### config.mk
export PLATFORM = asap7
export DESIGN_NAME = dual_pull_resp
export DESIGN_NICKNAME = d
export VERILOG_FILES = /design/src/rtl/dual_rail_pkg.sv /design/src/rtl/dual_pull_resp_fifo.sv /design/src/rtl/dual_pull_resp.sv
export SDC_FILE = /design/constraint.sdc
export NUM_CORES = 1
export LEC_CHECK = 0
export ABC_CLOCK_PERIOD_IN_PS = 530
export BUFFER_PORTS_ARGS = -buffer_cell BUFx4_ASAP7_75t_R
export CORE_ASPECT_RATIO = 1.75
export CORE_UTILIZATION = 50
export CORNER = WC
export DETAILED_ROUTE_END_ITERATION = 7
export GPL_ROUTABILITY_DRIVEN = 0
export PLACE_DENSITY = 0.74
export REMOVE_ABC_BUFFERS = 1
export SETUP_SLACK_MARGIN = 5.0
export SLEW_MARGIN = 20
export SYNTH_ARGS = -nofsm -noshare
export SYNTH_HDL_FRONTEND = slang
export SYNTH_SLANG_ARGS = --single-unit
### constraint.sdc
# times in ps, capacitances in fF
create_clock -name clk -period 530 [get_ports clk]
set_clock_uncertainty 15 [all_clocks]
set_input_delay 0 -clock clk [delete_from_list [all_inputs] [get_ports clk]]
set_output_delay 0 -clock clk [all_outputs]
set_load 2 [all_outputs]
### src/rtl/dual_rail_pkg.sv
// Shared helpers for dual-rail channel adapters: FSM state encoding and the
// per-bit dual-rail encoder (d -> {d0, d1} = {~d, d}).
package dual_rail_pkg;

   typedef logic [1:0] dr_state_t;

   localparam dr_state_t StWaitLow  = 2'd0;
   localparam dr_state_t StIdle     = 2'd1;
   localparam dr_state_t StWaitData = 2'd2;
   localparam dr_state_t StDrive    = 2'd3;

   // Returns {zero rail, one rail} for a single data bit.
   function automatic logic [1:0] dr_encode_bit(input logic d);
      return {~d, d};
   endfunction

endpackage

### src/rtl/dual_pull_resp_fifo.sv
// Input buffer for dual_pull_resp: DEPTH-entry FIFO with a registered ready
// flag that is low during reset and whenever the FIFO is full.
module dual_pull_resp_fifo #(
   parameter int unsigned WIDTH = 128,
   parameter int unsigned DEPTH = 2,
   parameter int unsigned CntW  = $clog2(DEPTH + 1)
) (
   input  logic             clk_i,
   input  logic             rst_i,
   input  logic             push_i,
   input  logic             pop_i,
   input  logic [WIDTH-1:0] wdata_i,
   output logic [WIDTH-1:0] rdata_o,
   output logic [CntW-1:0]  count_o,
   output logic             ready_o
);

   localparam int unsigned PtrW = (DEPTH > 1) ? $clog2(DEPTH) : 1;

   logic [WIDTH-1:0] mem_q [DEPTH];
   logic [PtrW-1:0]  wr_ptr_q, wr_ptr_d;
   logic [PtrW-1:0]  rd_ptr_q, rd_ptr_d;
   logic [CntW-1:0]  count_q, count_d;
   logic             ready_q, ready_d;
   logic             push, pop;

   // Ready is registered from the count, so it stays low on a full cycle even if a pop occurs.
   assign push = push_i & ready_q;
   assign pop  = pop_i & (count_q != '0);

   always_comb begin
      wr_ptr_d = wr_ptr_q;
      rd_ptr_d = rd_ptr_q;
      count_d  = count_q;
      if (push) begin
         wr_ptr_d = (wr_ptr_q == PtrW'(DEPTH - 1)) ? '0 : wr_ptr_q + PtrW'(1);
      end
      if (pop) begin
         rd_ptr_d = (rd_ptr_q == PtrW'(DEPTH - 1)) ? '0 : rd_ptr_q + PtrW'(1);
      end
      if (push && !pop) begin
         count_d = count_q + CntW'(1);
      end else if (pop && !push) begin
         count_d = count_q - CntW'(1);
      end
      ready_d = (count_d < CntW'(DEPTH));
   end

   always_ff @(posedge clk_i) begin
      if (rst_i) begin
         wr_ptr_q <= '0;
         rd_ptr_q <= '0;
         count_q  <= '0;
         ready_q  <= 1'b0;
      end else begin
         wr_ptr_q <= wr_ptr_d;
         rd_ptr_q <= rd_ptr_d;
         count_q  <= count_d;
         ready_q  <= ready_d;
      end
   end

   always_ff @(posedge clk_i) begin
      if (push) begin
         mem_q[wr_ptr_q] <= wdata_i;
      end
   end

   assign rdata_o = mem_q[rd_ptr_q];
   assign count_o = count_q;
   assign ready_o = ready_q;

endmodule

### src/rtl/dual_pull_resp.sv
// Passive data-bearing end of a four-phase dual-rail pull channel, fed by a FIFO.
// Define DUAL_PULL_RESP_SYNC_EN to pass req through a two-flop synchronizer.
module dual_pull_resp
   import dual_rail_pkg::*;
#(
   parameter int unsigned WIDTH = 128,
   parameter int unsigned DEPTH = 2
) (
   input  logic             clk,
   input  logic             initialise,
   input  logic             in_valid,
   output logic             in_ready,
   input  logic [WIDTH-1:0] in_data,
   input  logic             req,
   output logic [WIDTH-1:0] ack_d0,
   output logic [WIDTH-1:0] ack_d1,
   output logic [15:0]      rsp_count
);

   localparam int unsigned CntW = $clog2(DEPTH + 1);

   logic             req_s;
   logic             pop;
   logic             has_data;
   logic [WIDTH-1:0] fifo_rdata;
   logic [CntW-1:0]  fifo_count;
   logic [WIDTH-1:0] enc_d0, enc_d1;

   dr_state_t        state_q, state_d;
   logic [WIDTH-1:0] ack_d0_q, ack_d0_d;
   logic [WIDTH-1:0] ack_d1_q, ack_d1_d;
   logic [15:0]      rsp_count_q, rsp_count_d;

`ifdef DUAL_PULL_RESP_SYNC_EN
   logic req_s1_q, req_s2_q;

   always_ff @(posedge clk) begin
      if (initialise) begin
         req_s1_q <= 1'b0;
         req_s2_q <= 1'b0;
      end else begin
         req_s1_q <= req;
         req_s2_q <= req_s1_q;
      end
   end

   assign req_s = req_s2_q;
`else
   assign req_s = req;
`endif

   dual_pull_resp_fifo #(
      .WIDTH (WIDTH),
      .DEPTH (DEPTH),
      .CntW  (CntW)
   ) u_fifo (
      .clk_i   (clk),
      .rst_i   (initialise),
      .push_i  (in_valid),
      .pop_i   (pop),
      .wdata_i (in_data),
      .rdata_o (fifo_rdata),
      .count_o (fifo_count),
      .ready_o (in_ready)
   );

   assign has_data = (fifo_count != '0);

   always_comb begin
      enc_d0 = '0;
      enc_d1 = '0;
      for (int i = 0; i < int'(WIDTH); i++) begin
         {enc_d0[i], enc_d1[i]} = dr_encode_bit(fifo_rdata[i]);
      end
   end

   always_comb begin
      state_d     = state_q;
      ack_d0_d    = ack_d0_q;
      ack_d1_d    = ack_d1_q;
      rsp_count_d = rsp_count_q;
      pop         = 1'b0;
      case (state_q)
         StWaitLow: begin
            if (!req_s) begin
               state_d = StIdle;
            end
         end
         StIdle: begin
            if (req_s) begin
               if (has_data) begin
                  pop      = 1'b1;
                  ack_d0_d = enc_d0;
                  ack_d1_d = enc_d1;
                  state_d  = StDrive;
               end else begin
                  state_d = StWaitData;
               end
            end
         end
         // A falling req here is a protocol violation and deliberately ignored.
         StWaitData: begin
            if (has_data) begin
               pop      = 1'b1;
               ack_d0_d = enc_d0;
               ack_d1_d = enc_d1;
               state_d  = StDrive;
            end
         end
         StDrive: begin
            if (!req_s) begin
               ack_d0_d    = '0;
               ack_d1_d    = '0;
               rsp_count_d = rsp_count_q + 16'd1;
               state_d     = StIdle;
            end
         end
         default: state_d = StWaitLow;
      endcase
   end

   always_ff @(posedge clk) begin
      if (initialise) begin
         state_q     <= StWaitLow;
         ack_d0_q    <= '0;
         ack_d1_q    <= '0;
         rsp_count_q <= '0;
      end else begin
         state_q     <= state_d;
         ack_d0_q    <= ack_d0_d;
         ack_d1_q    <= ack_d1_d;
         rsp_count_q <= rsp_count_d;
      end
   end

   assign ack_d0    = ack_d0_q;
   assign ack_d1    = ack_d1_q;
   assign rsp_count = rsp_count_q;

endmodule

==> results.toml, run 1 <==
[place]
portBuffers = 404
hpwl_um = 4920

[sta]
finalSetupViolCount = 0
final.setup.tns_ps = 0
hold_viol = 0
slew_headroom_pct = 15.9
worst_pin_slew_ps = 269
rsz0062_at_grt = "false"
timing.final.crit_period_ps = 511
finalHoldWorstSlack_ps = 7.46
fmax_mhz = 1960
finalCritPeriodShare_pct = 96.3
finalMaxSlewViolations = 0

[synth]
ys_warn_count = 1
synth_seq_cells = 536
syn_inst = 2491
synth_top_flop_cell = "DFFHQNx1"
syn_area_per_cell_sq_um = 0.131
synth-simple-area-share_pct = 22.3
synth_comb_area_leader = "simple AND/OR/NAND/NOR gates"
synth-seq-area-share_pct = 47.9
yosys.cell_types.count = 26
synth_compound_area_share_pct = 21.4
synth-xor-area-share_pct = 0.402
synthAdderAreaFrac_pct = 0
synth_area_sq_um = 326
async_flop_share_pct = 0

[die]
die_w_um = 21.3
die_y_um = 35.8
rows = 124
dieArea_sq_um = 762
core_sq_um = 645
io_pins = 405
start_util_pct = 50.5

[final_layout]
syn2layout_area_growth_pct = 34.4
antenna_cells = 0
layout-drive-gt1-share_pct = 51.4
final_nets = 3732

[pwr]
power.clock.fraction_pct = 25.9
ir_drop_v = 0.00297
power_density_nw_per_um2 = 5820
p_leak_uw = 6.61
p_total_uw = 2550
p_int_uw = 1880
p_sw_uw = 663
pwr-share-seq_pct = 49.8
share_comb_of_total_power_pct = 24.3
power.share.switching_pct = 26.0

[global_routing]
grt_max_degree = 73
first_global_vias = 24100
grt_first_pass_wirelength_um = 12100
grt_use_total_pct = 11.9
grt-ovfl-total = 0

[clock_network]
cts_sinks = 536
clk_latency_ps = 146
clk_pin_slew_ps = 27
root_buffer = "BUFx8"
postCtsSetupRepairBufs = 0
tritoncts = "built"
clockBufferDepth = 3
cts_buffers = 27
htree_levels = 1

[critical_path]
crit_path_end_kind = "flip-flop"
crit_required_ps = 627
cp.arrival_ps = 607
crit_fanout = 34
start_kind = "flip-flop"
criticalPathCategory = "reg2reg"

[route]
wl_um = 7780
drt-initial-drc-count = 373
ant_nets = 0
viasPerCell = 6.59
drtPass1Iterations = 4
route.vias.total = 25500
drcViolationCount = 0
wl_per_cell_um = 2.01

[worst_hold_path]
hold_path_class = "in2reg"

[outcome]
status = "completed"

[flow_run]
maxCapViolCount = 0
-- synth_stat cells (6+ instances only) --
cell type / number / area [sq um]
AND2x2: 397 / 34.7
AND3x1: 138 / 12.1
AO21x1: 291 / 25.5
AOI21x1: 97 / 11.3
BUFx2: 169 / 12.3
BUFx3: 17 / 1.49
DFFHQNx1: 536 / 156
INVx1: 278 / 12.2
NAND2x1: 12 / 1.05
NOR2x1: 261 / 22.8
OA21x2: 129 / 13.2
OAI22x1: 128 / 18.7
OR3x1: 7 / 0.612
XNOR2x2: 6 / 0.962
-- final cells by class --
type | instances | area (sq um)
repair buffers | 1268 | 107
clock inverters | 6 | 0.991
multi-input cells | 1489 | 144
flip-flops and latches | 536 | 156
fillers | 2957 | 207
well taps | 248 | 7.23
inverters | 278 | 12.2
clock buffers | 42 | 10.9
-- power groups by stage --
stage	Sequential, uW	Clock (uW)	Combinational (uW)
after floorplan	1290	0	451
after global placement	1300	0	476
after detailed placement	1300	0	482
after CTS	1270	666	587
after global routing	1280	691	649
final	1270	660	619
-- sequential cells by signal, indices dropped and copies added (netlist names), named ones only --
name             count
rsp_count           16
ack_d0             128
u_fifo.wr_ptr_q      1
u_fifo.count_o       2
ack_d1             128
state_q              2
u_fifo.ready_o       1
u_fifo.rd_ptr_q      1
u_fifo.mem_q       256
-- cells by family (layout without fill, tap and decap cells) --
kind of cell | count (synthesis) | count (layout)
and+or+nand+nor | 828 | 828
AOI/OAI and AO/OA | 653 | 653
DFF | 536 | 536
buffers and inverters | 466 | 1594
xor gates and xnor gates | 8 | 8
-- routing by layer --
layer | part of all wire, % | global-route usage, % | wire (um) | vias up
M7 | 0 | 0 | 0 | -
M6 | 0 | 0 | 0 | 0
M5 | 2.7 | 2.21 | 212 | 0
M4 | 9.6 | 2.50 | 745 | 202
M3 | 51 | 25.9 | 3930 | 1501
M2 | 37 | 26.8 | 2890 | 13600
M1 | - | - | - | 10200
-- worst max-delay path, stage by stage (launching register included) --
cell	delay [ps]
DFFHQNx1	118
OR3x1	55
OA31x2	54
BUFx6f	52
BUFx3	77
AND3x1	49
OA21x2	33
-- cells in the final DEF, fill, tap and decap left out, types with 3 or more instances in the layout --
| master | Yosys | layout |
|---|---|---|
| BUFx2 | 169 | 810 |
| DFFHQNx1 | 536 | 535 |
| BUFx4 | 1 | 404 |
| AND2x2 | 397 | 397 |
| AO21x1 | 291 | 290 |
| INVx1 | 278 | 276 |
| NOR2x1 | 261 | 261 |
| AND3x1 | 138 | 138 |
| OA21x2 | 129 | 129 |
| OAI22x1 | 128 | 128 |
| AOI21x1 | 97 | 97 |
| BUFx16f | 0 | 25 |
| BUFx6f | 1 | 23 |
| BUFx3 | 17 | 20 |
| NAND2x1 | 12 | 12 |
| BUFx5 | 0 | 11 |
| BUFx4f | 0 | 8 |
| OR3x1 | 7 | 7 |
| XNOR2x2 | 6 | 6 |
| OR5x1 | 4 | 4 |
| OR2x2 | 4 | 4 |
| BUFx10 | 0 | 4 |
| OR4x1 | 3 | 3 |
| OAI21x1 | 3 | 3 |
| OA211x2 | 3 | 3 |
| BUFx8 | 0 | 3 |
| INVx3 | 0 | 3 |
-- stage by stage --
stage	cells	util, %	worst slack, ps	instance area (sq um)
final	3867	67.9	19.4	438
after global placement	3027	57.1	57.7	368
after CTS	3691	65.9	31.6	425
after global routing	3867	67.9	7.56	438
after detailed placement	3027	57.1	44.2	368
after floorplan	2303	-	-1417	312
-- worst paths after layout --
kind         cells past startpoint    startpoint  slack [ps]                   to
max                              6    state_q[0]          19           ack_d1[61]
min                              6      in_valid           7  u_fifo.mem_q[0][31]
max reg2reg                      6    state_q[0]          19           ack_d1[61]
min reg2reg                      2  rsp_count[0]          82         rsp_count[1]
-- what timing repair did --
action,4_1_cts,5_1_grt
hold buffers,616,175
gates resized for setup,0,0
setup endpoints to repair,0,0
endpoints found under the hold margin,316,82
(Power assumes the default switching activity.)
==> run 2, diff against run 1 <==
- CORE_UTILIZATION: 50 -> 57
- PLACE_DENSITY: 0.74 -> 0.82
==> results.toml, run 2 (synthesized netlist as in run 1, its figures left out) <==
[route]
wl_m3_um = 4450
drcViolationCount = 0
drt-initial-drc-count = 509
route.vias.total = 26600
viasPerCell = 6.96
ant_nets = 0
m4_length_um = 1070
wl_per_cell_um = 2.25
wl_m2_um = 2840
drtPass1Iterations = 4
wl_um = 8620

[final_layout]
syn2layout_area_growth_pct = 33.6
fin_cells = 3828
mostFrequentLayoutCells = "798 x BUFx2, 535 x DFFHQNx1, 404 x BUFx4"
layout-drive-gt1-share_pct = 51.1
regMostFlops = "u_fifo.mem_q"
final_nets = 3708
fin_area_sq_um = 436
largest_register_ffs = 256
final_common_cell = "BUFx2"
antenna_cells = 0

[place]
hpwl_um = 4840
dp.cells = 2995
place_area_sq_um = 367
portBuffers = 404

[worst_hold_path]
hp-start = "req"
hold_path_class = "in2reg"

[die]
rows = 116
dieArea_sq_um = 676
core_sq_um = 565
io_pins = 405
die_w_um = 20.1
die_y_um = 33.6
start_util_pct = 57.7

[critical_path]
crit_required_ps = 626
cp-startpoint = "state_q[1]"
crit_fanout = 49
start_kind = "flip-flop"
critical_path.slowest_cell = "DFFHQNx1"
worstPathCellList = "NAND2x1, OR3x1, BUFx6f, BUFx10, AND3x1, OA21x2"
criticalPathCategory = "reg2reg"
cp.arrival_ps = 622
slowest_delay_ps = 105
r2r_start = "state_q[1]"
crit_path_end_kind = "flip-flop"

[sta]
hold_viol = 0
finalMaxSlewViolations = 0
finalSetupViolCount = 0
fmax_mhz = 1900
slew_headroom_pct = 21.0
finalCritPeriodShare_pct = 99.3
timing.final.crit_period_ps = 526
worst_pin_slew_ps = 253
finalHoldWorstSlack_ps = 7.06

[global_routing]
grt_first_pass_wirelength_um = 12700
grt_use_total_pct = 14.1
grt-ovfl-total = 0
grt_max_degree = 89
first_global_vias = 24900

[clock_network]
clockBufferDepth = 3
clk_pin_slew_ps = 28
cts_buffers = 26
postCtsSetupRepairBufs = 0
htree_levels = 1
clk_latency_ps = 141
root_buffer = "BUFx8"
tritoncts = "built"
cts_sinks = 536

[outcome]
status = "completed"

[pwr]
ir_drop_v = 0.00342
p_leak_uw = 6.56
power_density_nw_per_um2 = 5850

[flow_run]
maxCapViolCount = 0
==> run 2: what timing repair did <==
| item | in CTS | in global routing |
|---|---|---|
| hold endpoints to repair | 319 | 84 |
| endpoints found under the setup margin | 0 | 15 |
| hold buffers | 610 | 173 |
| gates resized for setup | 0 | 2 |
==> run 2: final cells by class <==
class / count / area, sq um
clock buffers: 35 / 9.93
clock inverters: 13 / 1.63
fillers: 2250 / 129
inverters: 278 / 12.2
multi-input cells: 1489 / 144
flip-flops and latches: 536 / 156
well taps: 232 / 6.77
repair buffers: 1245 / 105
==> run 2: path summary, 6_finish.rpt <==
path | end | slack, ps | depth (start not counted)
worst min-delay path | state_q[0] | 7 | 6
worst min register to register | ack_d0[35] | 89 | 2
worst max-delay path | ack_d1[54] | 4 | 6
worst max register to register | ack_d1[54] | 4 | 6
==> run 2: through the flow <==
stage	total power [uW]	setup TNS (ps)	util (%)	setup slack (ps)
after global placement	1770	0	64.9	51.8
after detailed placement	1780	0	64.9	41.6
after CTS	2500	0	74.8	30.1
after floorplan	1750	-637325	-	-1417
final	2550	0	77.1	3.92
after global routing	2600	-28.4	77.1	-7.23
==> run 2: critical path, delay by kind of cell (launching register included) <==
family / cells / cell delay [ps]
flops: 1 / 105
compound gates: 1 / 36
simple gates: 3 / 159
buf+inv: 2 / 124
==> run 2: report_power, final <==
group / internal, uW / total (uW) / switching (uW)
sequential: 1170 / 1270 / 103
combinational: 363 / 623 / 256
clock: 322 / 650 / 327
total: 1850 / 2550 / 685
==> run 2: per-layer routing <==
metal | part of all wire [%] | vias to the layer above | GRT usage (%)
M4 | 12 | 259 | 3.27
M5 | 2.9 | 0 | 2.73
M6 | 0 | 0 | 0
M3 | 52 | 2110 | 30.5
M7 | 0 | - | 0
M1 | - | 10100 | -
M2 | 33 | 14100 | 31.6
==> run 3, diff against run 2 <==
- ABC_AREA: default -> 1
- CORE_MARGIN: default -> 1
- CORE_UTILIZATION: 57 -> 58
- PLACE_DENSITY: 0.82 -> 0.79
==> results.toml, run 3 <==
[synth]
synth_compound_area_share_pct = 29.4
ys_warn_count = 1
synth-xor-area-share_pct = 0.139
synth-simple-area-share_pct = 14.5
syn_inst = 2679
yosys.cell_types.count = 28
synth_top_area_share_pct = 45.2
synth.top_cells.by_count = "536 x DFFHQNx1, 423 x AO21x1, 417 x INVx1"
synth_top_flop_cell = "DFFHQNx1"
synth_area_sq_um = 346
ys_top_cells_by_area = "DFFHQNx1 45%, AO21x1 11%, NOR2x1 8.6%"
synth_largest_area_cell = "DFFHQNx1"
synth_seq_cells = 536
synthAdderAreaFrac_pct = 0.0380
synth_comb_area_leader = "compound AO/OA/AOI/OAI gates"
syn_area_per_cell_sq_um = 0.129
synth.most_common_cell = "DFFHQNx1"
async_flop_share_pct = 0
synth-seq-area-share_pct = 45.2

[pwr]
share_comb_of_total_power_pct = 42.3
power_density_nw_per_um2 = 9500
pwr-share-seq_pct = 42.4
p_leak_uw = 6.16
p_int_uw = 2870
power.share.switching_pct = 32.5
p_sw_uw = 1380
power.clock.fraction_pct = 15.2
ir_drop_v = 0.00592

[sta]
final.setup.tns_ps = 0
worst_pin_slew_ps = 244
finalCritPeriodShare_pct = 93.7
slew_headroom_pct = 23.8
timing.final.crit_period_ps = 497
fmax_mhz = 2010
finalMaxSlewViolations = 0
rsz0062_at_grt = "false"
finalSetupViolCount = 0
hold_viol = 0

[global_routing]
grt_first_pass_wirelength_um = 12900
first_global_vias = 25900
grt_max_degree = 129
grt-ovfl-total = 0
grt_use_total_pct = 13.7

[clock_network]
clk_latency_ps = 140
root_buffer = "BUFx8"
cts_buffers = 26
clk_pin_slew_ps = 27
htree_levels = 1
cts_sinks = 536
tritoncts = "built"
postCtsSetupRepairBufs = 0
clockBufferDepth = 3

[critical_path]
cp.arrival_ps = 591
critical_path.slowest_cell = "DFFHQNx1"
r2r_slack_ps = 33
crit_family = "compound AO/OA/AOI/OAI gates"
cp.buffers_inverters = 2
crit_required_ps = 624
crit_path_end_kind = "flip-flop"
crit_fanout = 128
slowest_delay_ps = 110
worstPathCellList = "NOR2x2, INVx4, AO21x2, BUFx6f, OA211x2, NOR2x1"
start_kind = "flip-flop"
criticalPathCategory = "reg2reg"

[die]
rows = 119
die_w_um = 20.5
die_y_um = 34.3
start_util_pct = 58.4
io_pins = 405
dieArea_sq_um = 701
core_sq_um = 592

[final_layout]
syn2layout_area_growth_pct = 29.5
fill_cells = 2578
final_nets = 3798
mostFrequentLayoutCells = "724 x BUFx2, 535 x DFFHQNx1, 421 x AO21x1"
largest_register_ffs = 256
regMostFlops = "u_fifo.mem_q"
multi_input_area_sq_um = 153
seqCellArea_sq_um = 156
layout-drive-gt1-share_pct = 40.1
final_common_cell = "BUFx2"
fin_cells = 3919
antenna_cells = 0

[place]
dp.cells = 3163
hpwl_um = 5000
portBuffers = 404

[flow_run]
maxCapViolCount = 0

[worst_hold_path]
hold_path_class = "in2reg"

[outcome]
status = "completed"

[route]
drtPass1Iterations = 4
route.vias.total = 27300
drcViolationCount = 0
drt-initial-drc-count = 563
ant_nets = 0
wl_um = 8290
wl_per_cell_um = 2.11
viasPerCell = 6.96
## run 3: cell types whose count changed after synthesis, moves of 27 or more
cell / change
AND2x2: -395
AND3x1: -35
AO21x1: +132
AOI211x1: +129
AOI21x1: +39
INVx1: +139
NAND2x1: +104
NOR2x1: +79
OA211x2: +127
OA21x2: -27
OAI22x1: -128
## run 3: per-layer routing
layer / vias to the layer above / routed length [um] / global-route usage [%]
M7: - / 0 / 0
M6: 0 / 0 / 0
M5: 0 / 182 / 2.24
M4: 200 / 938 / 3.08
M3: 1845 / 4310 / 30.5
M2: 14600 / 2850 / 30.4
M1: 10700 / - / -
## run 3: cells by family (layout without fill, tap and decap cells)
| kind of cell | after synthesis | in the layout |
|---|---|---|
| AO/OA/AOI/OAI | 926 | 926 |
| flip-flops | 536 | 536 |
| AND/OR/NAND/NOR | 569 | 569 |
| buffers and inverters | 644 | 1646 |
| XOR/XNOR | 3 | 3 |
| adder cells (fa/ha/maj) | 1 | 1 |
## run 3: tightest hold or removal path, delay by kind of cell
family / cells / cell delay (ps)
buf+inv: 3 / 68
simple gates: 1 / 37
compound gates: 3 / 76
## run 3: layout make-up
type | instances | share of cell area [%]
Timing Repair Buffer | 1184 | 22.8
Clock buffer | 37 | 2.33
Sequential cell | 536 | 34.9
Inverter | 419 | 4.13
Tap cell | 238 | 1.55
Clock inverter | 6 | 0.176
Multi-Input combinational cell | 1499 | 34.1
## run 3: power groups by stage
stage | Sequential, uW | Clock [uW] | Combinational [uW]
after floorplan | 1820 | 0 | 1440
after global placement | 1830 | 0 | 1540
after detailed placement | 1840 | 0 | 1560
after CTS | 1800 | 651 | 1770
after global routing | 1820 | 674 | 1880
final | 1800 | 648 | 1800
## run 3: path summary, 6_finish.rpt
path / cells past startpoint / from / endpoint
worst max-delay path: 6 / state_q[0] / ack_d0[12]
worst min-delay path: 7 / in_valid / u_fifo.ready_o
worst max register to register: 6 / state_q[0] / ack_d0[12]
worst min register to register: 1 / ack_d0[104] / ack_d0[104]
## run 3: what timing repair did
item                                   4_1_cts  5_1_grt
endpoints found under the hold margin      361       83
hold buffers                               642       65
setup endpoints to repair                    0        1
## run 3: stage by stage
step           instance area (sq um)  utilization (%)  setup WS, ps  hold WS [ps]  total power (uW)
3_3_place_gp                     383             64.8          55.1          36.7              3370
2_1_floorplan                    327                -         -2558         -23.7              3260
4_1_cts                          441             74.6          19.8         -91.7              4220
6_report                         448             75.7          33.3          6.04              4250
5_1_grt                          448             75.7          17.2          6.18              4380
3_5_place_dp                     383             64.8          42.9          37.1              3400
